--- config.mk ---
export PLATFORM = asap7
export DESIGN_NAME = pipe_fetch
export DESIGN_NICKNAME = d
export VERILOG_FILES = /design/src/rtl/pipe_fetch.sv
export SDC_FILE = /design/constraint.sdc
export NUM_CORES = 1
export LEC_CHECK = 0
export ABC_AREA = 1
export BUFFER_PORTS_ARGS = -buffer_cell BUFx4_ASAP7_75t_R
export CORE_UTILIZATION = 60
export CORNER = BC
export CTS_BUF_LIST = BUFx2_ASAP7_75t_R
export CTS_CLUSTER_DIAMETER = 5
export DETAILED_ROUTE_END_ITERATION = 16
export PLACE_DENSITY = 0.95
export SYNTH_ARGS = -nofsm -noshare
export SYNTH_HDL_FRONTEND = slang
export SYNTH_SLANG_ARGS = --single-unit
--- constraint.sdc ---
# times in ps, capacitances in fF
create_clock -name clk -period 1210 [get_ports clk]
set_input_delay 121 -clock clk [delete_from_list [all_inputs] [get_ports clk]]
set_output_delay 121 -clock clk [all_outputs]
set_load 0.5 [all_outputs]
--- src/rtl/pipe_fetch.sv ---
// -----------------------------------------------------------------------------
// pipe_fetch
//
// Fetch stage of a five-stage Y86-64 style pipeline.
// It chooses the fetch address, splits the instruction bytes into fields,
// predicts the next PC, and registers the fetched instruction into the
// F->D pipeline register.
//
// Ports
//   clk          rising-edge clock for all state
//   rst          asynchronous, active-high reset
//   F_stall      hold predPC
//   D_stall      hold the D register (takes priority over D_bubble)
//   D_bubble     load a nop bubble into the D register
//   M_icode      memory-stage icode
//   M_cnd        memory-stage branch condition
//   M_valA       memory-stage fall-through address
//   W_icode      write-back-stage icode
//   W_valM       write-back-stage return address
//   imem_data    10 instruction bytes at f_pc, little-endian, byte0 = [7:0]
//   imem_error   f_pc is not a valid instruction address
//   f_pc         combinational fetch address
//   D_*          registered decode-stage fields
// -----------------------------------------------------------------------------
module pipe_fetch (
    input  logic        clk,
    input  logic        rst,
    input  logic        F_stall,
    input  logic        D_stall,
    input  logic        D_bubble,
    input  logic [3:0]  M_icode,
    input  logic        M_cnd,
    input  logic [63:0] M_valA,
    input  logic [3:0]  W_icode,
    input  logic [63:0] W_valM,
    input  logic [79:0] imem_data,
    input  logic        imem_error,
    output logic [63:0] f_pc,
    output logic [2:0]  D_stat,
    output logic [3:0]  D_icode,
    output logic [3:0]  D_ifun,
    output logic [3:0]  D_rA,
    output logic [3:0]  D_rB,
    output logic [63:0] D_valC,
    output logic [63:0] D_valP
);

    localparam logic [3:0] I_HALT  = 4'h0;
    localparam logic [3:0] I_NOP   = 4'h1;
    localparam logic [3:0] I_JXX   = 4'h7;
    localparam logic [3:0] I_CALL  = 4'h8;
    localparam logic [3:0] I_RET   = 4'h9;
    localparam logic [3:0] I_MAX   = 4'hB;
    localparam logic [3:0] R_NONE  = 4'hF;

    localparam logic [2:0] S_AOK = 3'd1;
    localparam logic [2:0] S_HLT = 3'd2;
    localparam logic [2:0] S_ADR = 3'd3;
    localparam logic [2:0] S_INS = 3'd4;

    typedef struct packed {
        logic [2:0]  stat;
        logic [3:0]  icode;
        logic [3:0]  ifun;
        logic [3:0]  ra;
        logic [3:0]  rb;
        logic [63:0] valc;
        logic [63:0] valp;
    } dreg_t;

    localparam dreg_t D_BUBBLE = '{
        stat:  S_AOK,
        icode: I_NOP,
        ifun:  4'h0,
        ra:    R_NONE,
        rb:    R_NONE,
        valc:  64'd0,
        valp:  64'd0
    };

    logic [63:0] pred_pc_q;
    logic [63:0] pred_pc_d;
    dreg_t       d_reg_q;
    dreg_t       d_reg_d;

    logic [3:0]  f_icode;
    logic [3:0]  f_ifun;
    logic        need_regids;
    logic        need_valc;
    logic [3:0]  f_ra;
    logic [3:0]  f_rb;
    logic [63:0] f_valc;
    logic [63:0] f_valp;
    logic [2:0]  f_stat;

    // A mispredicted jump (taken was predicted) has highest priority, then a
    // returning ret, otherwise follow the prediction made last cycle.
    always_comb begin
        f_pc = pred_pc_q;
        if (M_icode == I_JXX && !M_cnd) begin
            f_pc = M_valA;
        end else if (W_icode == I_RET) begin
            f_pc = W_valM;
        end
    end

    // A bad fetch address turns the instruction into a nop so nothing
    // downstream acts on garbage bytes; the ADR status still flags it.
    always_comb begin
        f_icode = imem_data[7:4];
        f_ifun  = imem_data[3:0];
        if (imem_error) begin
            f_icode = I_NOP;
            f_ifun  = 4'h0;
        end
    end

    always_comb begin
        need_regids = 1'b0;
        need_valc   = 1'b0;
        case (f_icode)
            4'h2, 4'h6, 4'hA, 4'hB: need_regids = 1'b1;
            4'h3, 4'h4, 4'h5: begin
                need_regids = 1'b1;
                need_valc   = 1'b1;
            end
            4'h7, 4'h8: need_valc = 1'b1;
            default: begin
                need_regids = 1'b0;
                need_valc   = 1'b0;
            end
        endcase
    end

    // The constant word starts right after the register byte when there is
    // one, otherwise right after the opcode byte.
    always_comb begin
        f_ra   = R_NONE;
        f_rb   = R_NONE;
        f_valc = 64'd0;
        if (need_regids) begin
            f_ra = imem_data[15:12];
            f_rb = imem_data[11:8];
        end
        if (need_valc) begin
            f_valc = need_regids ? imem_data[79:16] : imem_data[71:8];
        end
    end

    // Wraps modulo 2^64 by construction of the 64-bit sum.
    assign f_valp = f_pc + 64'd1 + {63'd0, need_regids} + {60'd0, need_valc, 3'b000};

    always_comb begin
        f_stat = S_AOK;
        if (imem_error) begin
            f_stat = S_ADR;
        end else if (f_icode > I_MAX) begin
            f_stat = S_INS;
        end else if (f_icode == I_HALT) begin
            f_stat = S_HLT;
        end
    end

    // Jumps are predicted taken and calls always go to their target.
    always_comb begin
        pred_pc_d = pred_pc_q;
        if (!F_stall) begin
            pred_pc_d = (f_icode == I_JXX || f_icode == I_CALL) ? f_valc : f_valp;
        end
    end

    // Stall outranks bubble so a held instruction is never lost.
    always_comb begin
        d_reg_d = d_reg_q;
        if (!D_stall) begin
            if (D_bubble) begin
                d_reg_d = D_BUBBLE;
            end else begin
                d_reg_d.stat  = f_stat;
                d_reg_d.icode = f_icode;
                d_reg_d.ifun  = f_ifun;
                d_reg_d.ra    = f_ra;
                d_reg_d.rb    = f_rb;
                d_reg_d.valc  = f_valc;
                d_reg_d.valp  = f_valp;
            end
        end
    end

    always_ff @(posedge clk or posedge rst) begin
        if (rst) begin
            pred_pc_q <= 64'd0;
            d_reg_q   <= D_BUBBLE;
        end else begin
            pred_pc_q <= pred_pc_d;
            d_reg_q   <= d_reg_d;
        end
    end

    assign D_stat  = d_reg_q.stat;
    assign D_icode = d_reg_q.icode;
    assign D_ifun  = d_reg_q.ifun;
    assign D_rA    = d_reg_q.ra;
    assign D_rB    = d_reg_q.rb;
    assign D_valC  = d_reg_q.valc;
    assign D_valP  = d_reg_q.valp;

endmodule

==> out/results.ini, run 1 <==
[timing]
layout_min_cycle_time_ps = 698
worst_slew_pin_slew_ps = 256
hold_viol = 0
post-route-period-util_pct = 57.7
maxSlewViolCount = 0
tns_ps = 0
slew_headroom_pct = 19.9
fmax_ghz = 1.43
rsz0062_at_grt = no
clock_skew_ps = 7.37
finalSetupViolations = 0

[synth]
synth.area.top_cells = DFFASRHQNx1, NAND2x1, OAI21x1, AO21x1, INVx1
synth_cell_types = 33
yosysSeqAreaShare_pct = 33.3
yosysWarnings = 1
synth_top_area_share_pct = 33.3
synth_cells = 1959
postSynthRegisterBits = 211
avgSynthCellArea_um2 = 0.122
netlist_top_cells_count = INVx1, NAND2x1, DFFASRHQNx1, AO21x1, OAI21x1
synth-main-ff-cell = DFFASRHQNx1
yosys.area.top_type = DFFASRHQNx1
async_reset_ff_share_pct = 100
syn-cell-area_um2 = 240
synth.most_common_cell = INVx1

[finish]
fillers = 1835
num_antenna_cells = 0
nNetsFinal = 2760
area_delta_synth_final_pct = 22.5
design_area_um2 = 294
drive_gt1_share_pct = 24.8
stdcell_count = 2700
post-route-util_pct = 74.8

[grt]
grt_usage_pct = 18.8
grt.overflow.total = 0
grt_pass1_vias = 19200
grt_pass1_wl_mm = 11.3
grt_max_degree = 99

[cts]
cts.sinks = 211
clk_latency_ps = 75
numCtsBuffers = 39
root_buffer = BUFx2
cts_tree = built
postCtsSetupRepairBufs = 0
cts_hold_buf = 0
cts_max_path_buffers = 3
ctsResizeCount = 0
path_clk_slew_ps = 18
cts_htree_levels = 2

[detailed_routing]
route.m4.wl_mm = 1.62
wirelength_mm = 7.69
ant_nets = 0
drtIter0Drc = 622
wl_per_cell_um = 2.85
routed-wl-m3_mm = 3.41
wl_m2_mm = 2.18
drc = 0
first_pass_iters = 7
vias_per_cell = 7.88
vias = 21300

[critical_path]
startpoint_type = input port
required_ps = 1266
path_cells = BUFx4 > NAND2x2 > NOR2x2 > NAND2x2 > INVx3 > NAND2x1 > NAND3x1 > AND2x2 > FAx1 > AOI21x1 > NAND3x1 > NOR2x2 > NAND2x1 > NOR2x1 > NAND2x1 > AOI21x1 > OAI21x1
worst_path_max_delay_cell = NAND2x2
end_kind = flip-flop
worst-setup-path-type = input port to flip-flop
critPathMaxStageDelay_ps = 123
crit_path_frequent_cell = NAND2x1
cp_max_fo = 53
worstPathArrival_ps = 754

[die]
die_area_um2 = 484
dieHeight_um = 22.0
initial_core_util_pct = 61.1
ios = 434
core_um2 = 393
row_count = 73
die_w_um = 22.0

[run_status]
status = complete, no violations

[power]
powerDensity_nw_per_um2 = 2770
vdd_ir_drop_max_mv = 0.854
p_leak_nw = 147
total_power_uw = 815

[placement]
place_area_um2 = 290
dp_hpwl_mm = 5.97
gp_congestion = 0.652
io_buffers = 433
dp.cells = 2641

[worst_hold_path]
hold_path_class = flip-flop to flip-flop

[run]
max_cap_violations = 0

## worst paths after layout
path	startpoint	depth (start not counted)	slack, ps	to
setup / recovery	M_icode[1]	17	512	pred_pc_q[57]
hold / removal	D_valP[7]	1	39	D_valP[7]
setup reg to reg	pred_pc_q[0]	14	855	pred_pc_q[57]
hold reg to reg	D_valP[7]	1	39	D_valP[7]
max in group asynchronous	rst	3	946	D_rA[3]
min in group asynchronous	rst	2	72	D_valC[49]
## final cells by class
| class | instances | area [um2] | share of cell area [%] |
|---|---|---|---|
| Clock buffer | 50 | 3.65 | 1.24 |
| Clock inverter | 9 | 0.539 | 0.184 |
| Inverter | 365 | 16.1 | 5.49 |
| Multi-Input combinational cell | 1263 | 135 | 45.9 |
| Sequential cell | 211 | 80.0 | 27.2 |
| Tap cell | 146 | 4.26 | 1.45 |
| Tie cell | 211 | 9.23 | 3.14 |
| Timing Repair Buffer | 445 | 45.4 | 15.4 |
## report_power, final
group          leakage (nW)  switching [mW]  internal (mW)  total [mW]
sequential             22.7          0.0251          0.232       0.257
clock                  2.48           0.102         0.0563       0.159
combinational           122           0.217          0.182       0.399
## worst max-delay path, delay by kind of cell
kind	cells	cell delay (ps)
AND/OR/NAND/NOR	11	389
buffers and inverters	2	91
AO/OA/AOI/OAI	3	52
adder cells (fa/ha/maj)	1	26
## stage by stage
| stage | setup slack (ps) | hold slack, ps |
|---|---|---|
| 3_5_place_dp | 482 | 38.5 |
| 3_3_place_gp | 501 | 38.5 |
| 6_report | 512 | 39.0 |
| 4_1_cts | 556 | 38.8 |
| 5_1_grt | 512 | 39.7 |
| 2_1_floorplan | 533 | 37.3 |
## state kept, by name (all words and copies together), names as in the netlist
register,cells
D_ifun,4
D_stat,3
pred_pc_q,64
D_valC,64
D_rB,4
D_rA,4
D_icode,4
D_valP,64
## cells by family after synthesis
logic type      Yosys count  synth area share [%]
xor+xnor                 34                  2.28
simple gates            615                  24.9
flops                   211                  33.3
fa+ha+maj                 1                0.0851
buf+inv                 484                  10.5
compound gates          613                  29.0
other cells               1                0.0182
## cell usage in the layout, fill, tap and decap left out, drive strengths merged, types with 10 or more instances in the layout
cell	count
AND2	43
NAND2	277
AND3	45
OAI21	174
TIEHI	211
INV	374
AO32	10
OA21	19
OAI22	102
XOR2	28
DFFASRHQN	211
OR2	11
BUF	495
NOR2	171
AO22	27
AO21	185
NAND3	65
AOI21	86
## layer usage
layer,part of all wire (%),track usage (%)
M3,44,34.5
M7,0.10,0.163
M2,28,42.2
M5,6.1,6.74
M6,0.026,0
M4,21,9.65
Power figures use the tool's default switching activity.
==> run 2: changes to the inputs <==
--- a/config.mk
+++ b/config.mk
@@ -7,12 +7,12 @@
 export LEC_CHECK = 0
 export ABC_AREA = 1
 export BUFFER_PORTS_ARGS = -buffer_cell BUFx4_ASAP7_75t_R
-export CORE_UTILIZATION = 60
+export CORE_UTILIZATION = 51
 export CORNER = BC
 export CTS_BUF_LIST = BUFx2_ASAP7_75t_R
 export CTS_CLUSTER_DIAMETER = 5
 export DETAILED_ROUTE_END_ITERATION = 16
-export PLACE_DENSITY = 0.95
+export PLACE_DENSITY = 0.92
 export SYNTH_ARGS = -nofsm -noshare
 export SYNTH_HDL_FRONTEND = slang
 export SYNTH_SLANG_ARGS = --single-unit
==> constraint.sdc (replaced) <==
# times in ps, capacitances in fF
create_clock -name clk -period 580 [get_ports clk]
set_input_delay 58 -clock clk [delete_from_list [all_inputs] [get_ports clk]]
set_output_delay 58 -clock clk [all_outputs]
set_load 0.5 [all_outputs]
==> run 2 against run 1 <==
Against the previous run:
- setup slack got worse by 350 ps
- count of clock-buffer cells in the layout grew 9
- global-route usage down 2.5 points
- combinational power increased by 110%
- clock power grew 130%
- the flow now finishes with violations (hold timing, slew limit)
- final area grew 0.95%
- core utilization fell by 11 points
- first-iteration DRC count decreased by 10%
- register-to-register slack got worse by 620 ps
- clock skew grew 1.6 ps
- sequential power rose by 110%
- total power increased by 110%
==> out/results.ini, run 2 (synthesized netlist as in run 1, its figures left out) <==
[run_status]
status = complete, but fails checks  ; was complete, no violations
violations = hold timing, slew limit

[die]
ios = 434  ; unchanged
core_um2 = 468  ; was 393 um2
die_area_um2 = 561  ; was 484 um2
row_count = 80  ; was 73
initial_core_util_pct = 51.3  ; was 61.1%
dieHeight_um = 23.7  ; was 22.0 um
die_w_um = 23.7  ; was 22.0 um

[timing]
worst_slew_pin_slew_ps = 333  ; was 256 ps
fmax_ghz = 2.42
rsz0062_at_grt = no  ; unchanged
layout_min_cycle_time_ps = 413
slew_headroom_pct = -4.16  ; was 19.9%
tns_ps = 0  ; unchanged
post-route-period-util_pct = 71.2
hold_ws_ps = -2.47  ; was 39.0 ps
hold_viol = 1  ; was 0
finalSetupViolations = 0  ; unchanged
clock_skew_ps = 8.98  ; was 7.37 ps
maxSlewViolCount = 27  ; was 0
worst_slack_ps = 167  ; was 512 ps

[placement]
gp_congestion = 0.658  ; was 0.652
place_area_um2 = 291  ; was 290 um2
place_ws_ps = 103  ; was 482 ps
dp.cells = 2661  ; was 2641
io_buffers = 433  ; unchanged
dp_hpwl_mm = 6.13  ; was 5.97 mm

[power]
powerDensity_nw_per_um2 = 5870  ; was 2770 nW/um2
total_power_mw = 1.74  ; was 815 uW
p_leak_nw = 149  ; was 147 nW
p_sw_uw = 738  ; was 344 uW
p_int_mw = 1.00  ; was 471 uW
pwr-share-comb_pct = 48.1  ; was 49.0%
power_frac_seq_pct = 30.8  ; was 31.5%
p_clk_share_pct = 21.0  ; was 19.5%
vdd_ir_drop_max_mv = 2.27  ; was 0.854 mV
sw_frac_of_total_pct = 42.4  ; was 42.2%

[cts]
numCtsBuffers = 42  ; was 39
ctsResizeCount = 0  ; unchanged
cts_htree_levels = 2  ; unchanged
cts_max_path_buffers = 3  ; unchanged
clk_latency_ps = 78  ; was 75 ps
cts.sinks = 211  ; unchanged
postCtsSetupRepairBufs = 0  ; unchanged
root_buffer = BUFx2  ; unchanged
path_clk_slew_ps = 17  ; was 18 ps
cts_tree = built  ; unchanged

[finish]
stdcell_count = 2743  ; was 2700
mostFrequentLayoutCell = BUFx4  ; unchanged
fillers = 2246  ; was 1835
design_area_um2 = 297  ; was 294 um2
layout_common_cells = BUFx4, INVx1, NAND2x1, DFFASRHQNx1, TIEHIx1  ; unchanged
post-route-util_pct = 63.4  ; was 74.8%
area_delta_synth_final_pct = 23.7  ; was 22.5%
num_antenna_cells = 0  ; unchanged
drive_gt1_share_pct = 25.6  ; was 24.8%
nNetsFinal = 2780  ; was 2760

[worst_hold_path]
hold_path_class = input port to asynchronous set/reset pin  ; was flip-flop to flip-flop

[detailed_routing]
wirelength_mm = 7.82  ; was 7.69 mm
vias_per_cell = 7.73  ; was 7.88
drc = 0  ; unchanged
wl_m2_mm = 2.38  ; was 2.18 mm
drtIter0Drc = 560  ; was 622
routed-wl-m3_mm = 3.54  ; was 3.41 mm
first_pass_iters = 4  ; was 7
wl_per_cell_um = 2.85  ; about the same
route.m4.wl_mm = 1.42  ; was 1.62 mm
ant_nets = 0  ; unchanged
vias = 21200  ; was 21300

[grt]
grt_usage_pct = 16.3  ; was 18.8%
grt_pass1_vias = 18900  ; was 19200
grt.overflow.total = 0  ; unchanged
grt_max_degree = 97  ; was 99
grt_pass1_wl_mm = 11.3  ; about the same

[critical_path]
worst_path_max_delay_cell = NAND3x1  ; was NAND2x2
path_cells = BUFx4 > INVx1 > NOR2x2 > NAND2x2 > INVx3 > NAND2x1 > NAND3x1 > AND2x2 > FAx1 > AOI21x1 > AND3x1 > NAND3x1 > XOR2x2 > NOR2x1 > OAI21x1  ; was BUFx4 > NAND2x2 > NOR2x2 > NAND2x2 > INVx3 > NAND2x1 > NAND3x1 > AND2x2 > FAx1 > AOI21x1 > NAND3x1 > NOR2x2 > NAND2x1 > NOR2x1 > NAND2x1 > AOI21x1 > OAI21x1
path_buf_inv = 3  ; was 2
required_ps = 637  ; was 1266 ps
startpoint_type = input port  ; unchanged
critPathTopFamily = simple AND/OR/NAND/NOR gates  ; unchanged
worst-setup-path-type = input port to flip-flop  ; unchanged
crit_start = M_icode[2]  ; was M_icode[1]
cp_max_fo = 35  ; was 53
critPathMaxStageDelay_ps = 46  ; was 123 ps
rr_startpoint = pred_pc_q[0]  ; unchanged
crit_path_frequent_cell = NAND3x1  ; was NAND2x1
worstPathArrival_ps = 470  ; was 754 ps
end_kind = flip-flop  ; unchanged

[run]
max_cap_violations = 0  ; unchanged

-- run 2: path summary, 6_finish.rpt --
kind                            slack [ps]  depth (start not counted)       endpoint
worst max register to register         239                         12  pred_pc_q[29]
worst max-delay path                   167                         15  pred_pc_q[29]
worst min-delay path                    -2                          2     D_valC[42]
max in group asynchronous              378                          3  pred_pc_q[31]
min in group clk                         6                          2      D_ifun[3]
worst min register to register          39                          1     D_valC[54]
-- run 2: power by group through the flow --
stage	logic [mW]	registers, mW	clock network [mW]
global placement	0.814	0.545	0
CTS	0.826	0.535	0.362
finish	0.837	0.537	0.366
detailed placement	0.824	0.546	0
floorplan	0.549	0.538	0
global route	0.865	0.539	0.384
-- run 2: repair_timing --
item                       4_1_cts  5_1_grt
hold endpoints to repair         1       10
setup endpoints to repair        0        0
hold buffers                     1       10
-- run 2: layer usage --
layer	vias up	part of all wire (%)	global-route usage, %
M2	11100	30	37.3
M3	2330	45	30.8
M5	4	6.1	5.42
M4	448	18	6.87
M6	0	0	0
M1	7283	-	-
M7	-	0	0
-- run 2: layout make-up --
type                    instances  area, um2  share of cell area [%]
well taps                     160       4.67                    1.57
flip-flops and latches        211       80.0                    27.0
tie cells                     211       9.23                    3.11
clock inverters                12      0.744                   0.251
repair buffers                462       46.9                    15.8
multi-input cells            1263        135                    45.4
clock buffers                  59       4.30                    1.45
inverters                     365       16.2                    5.44
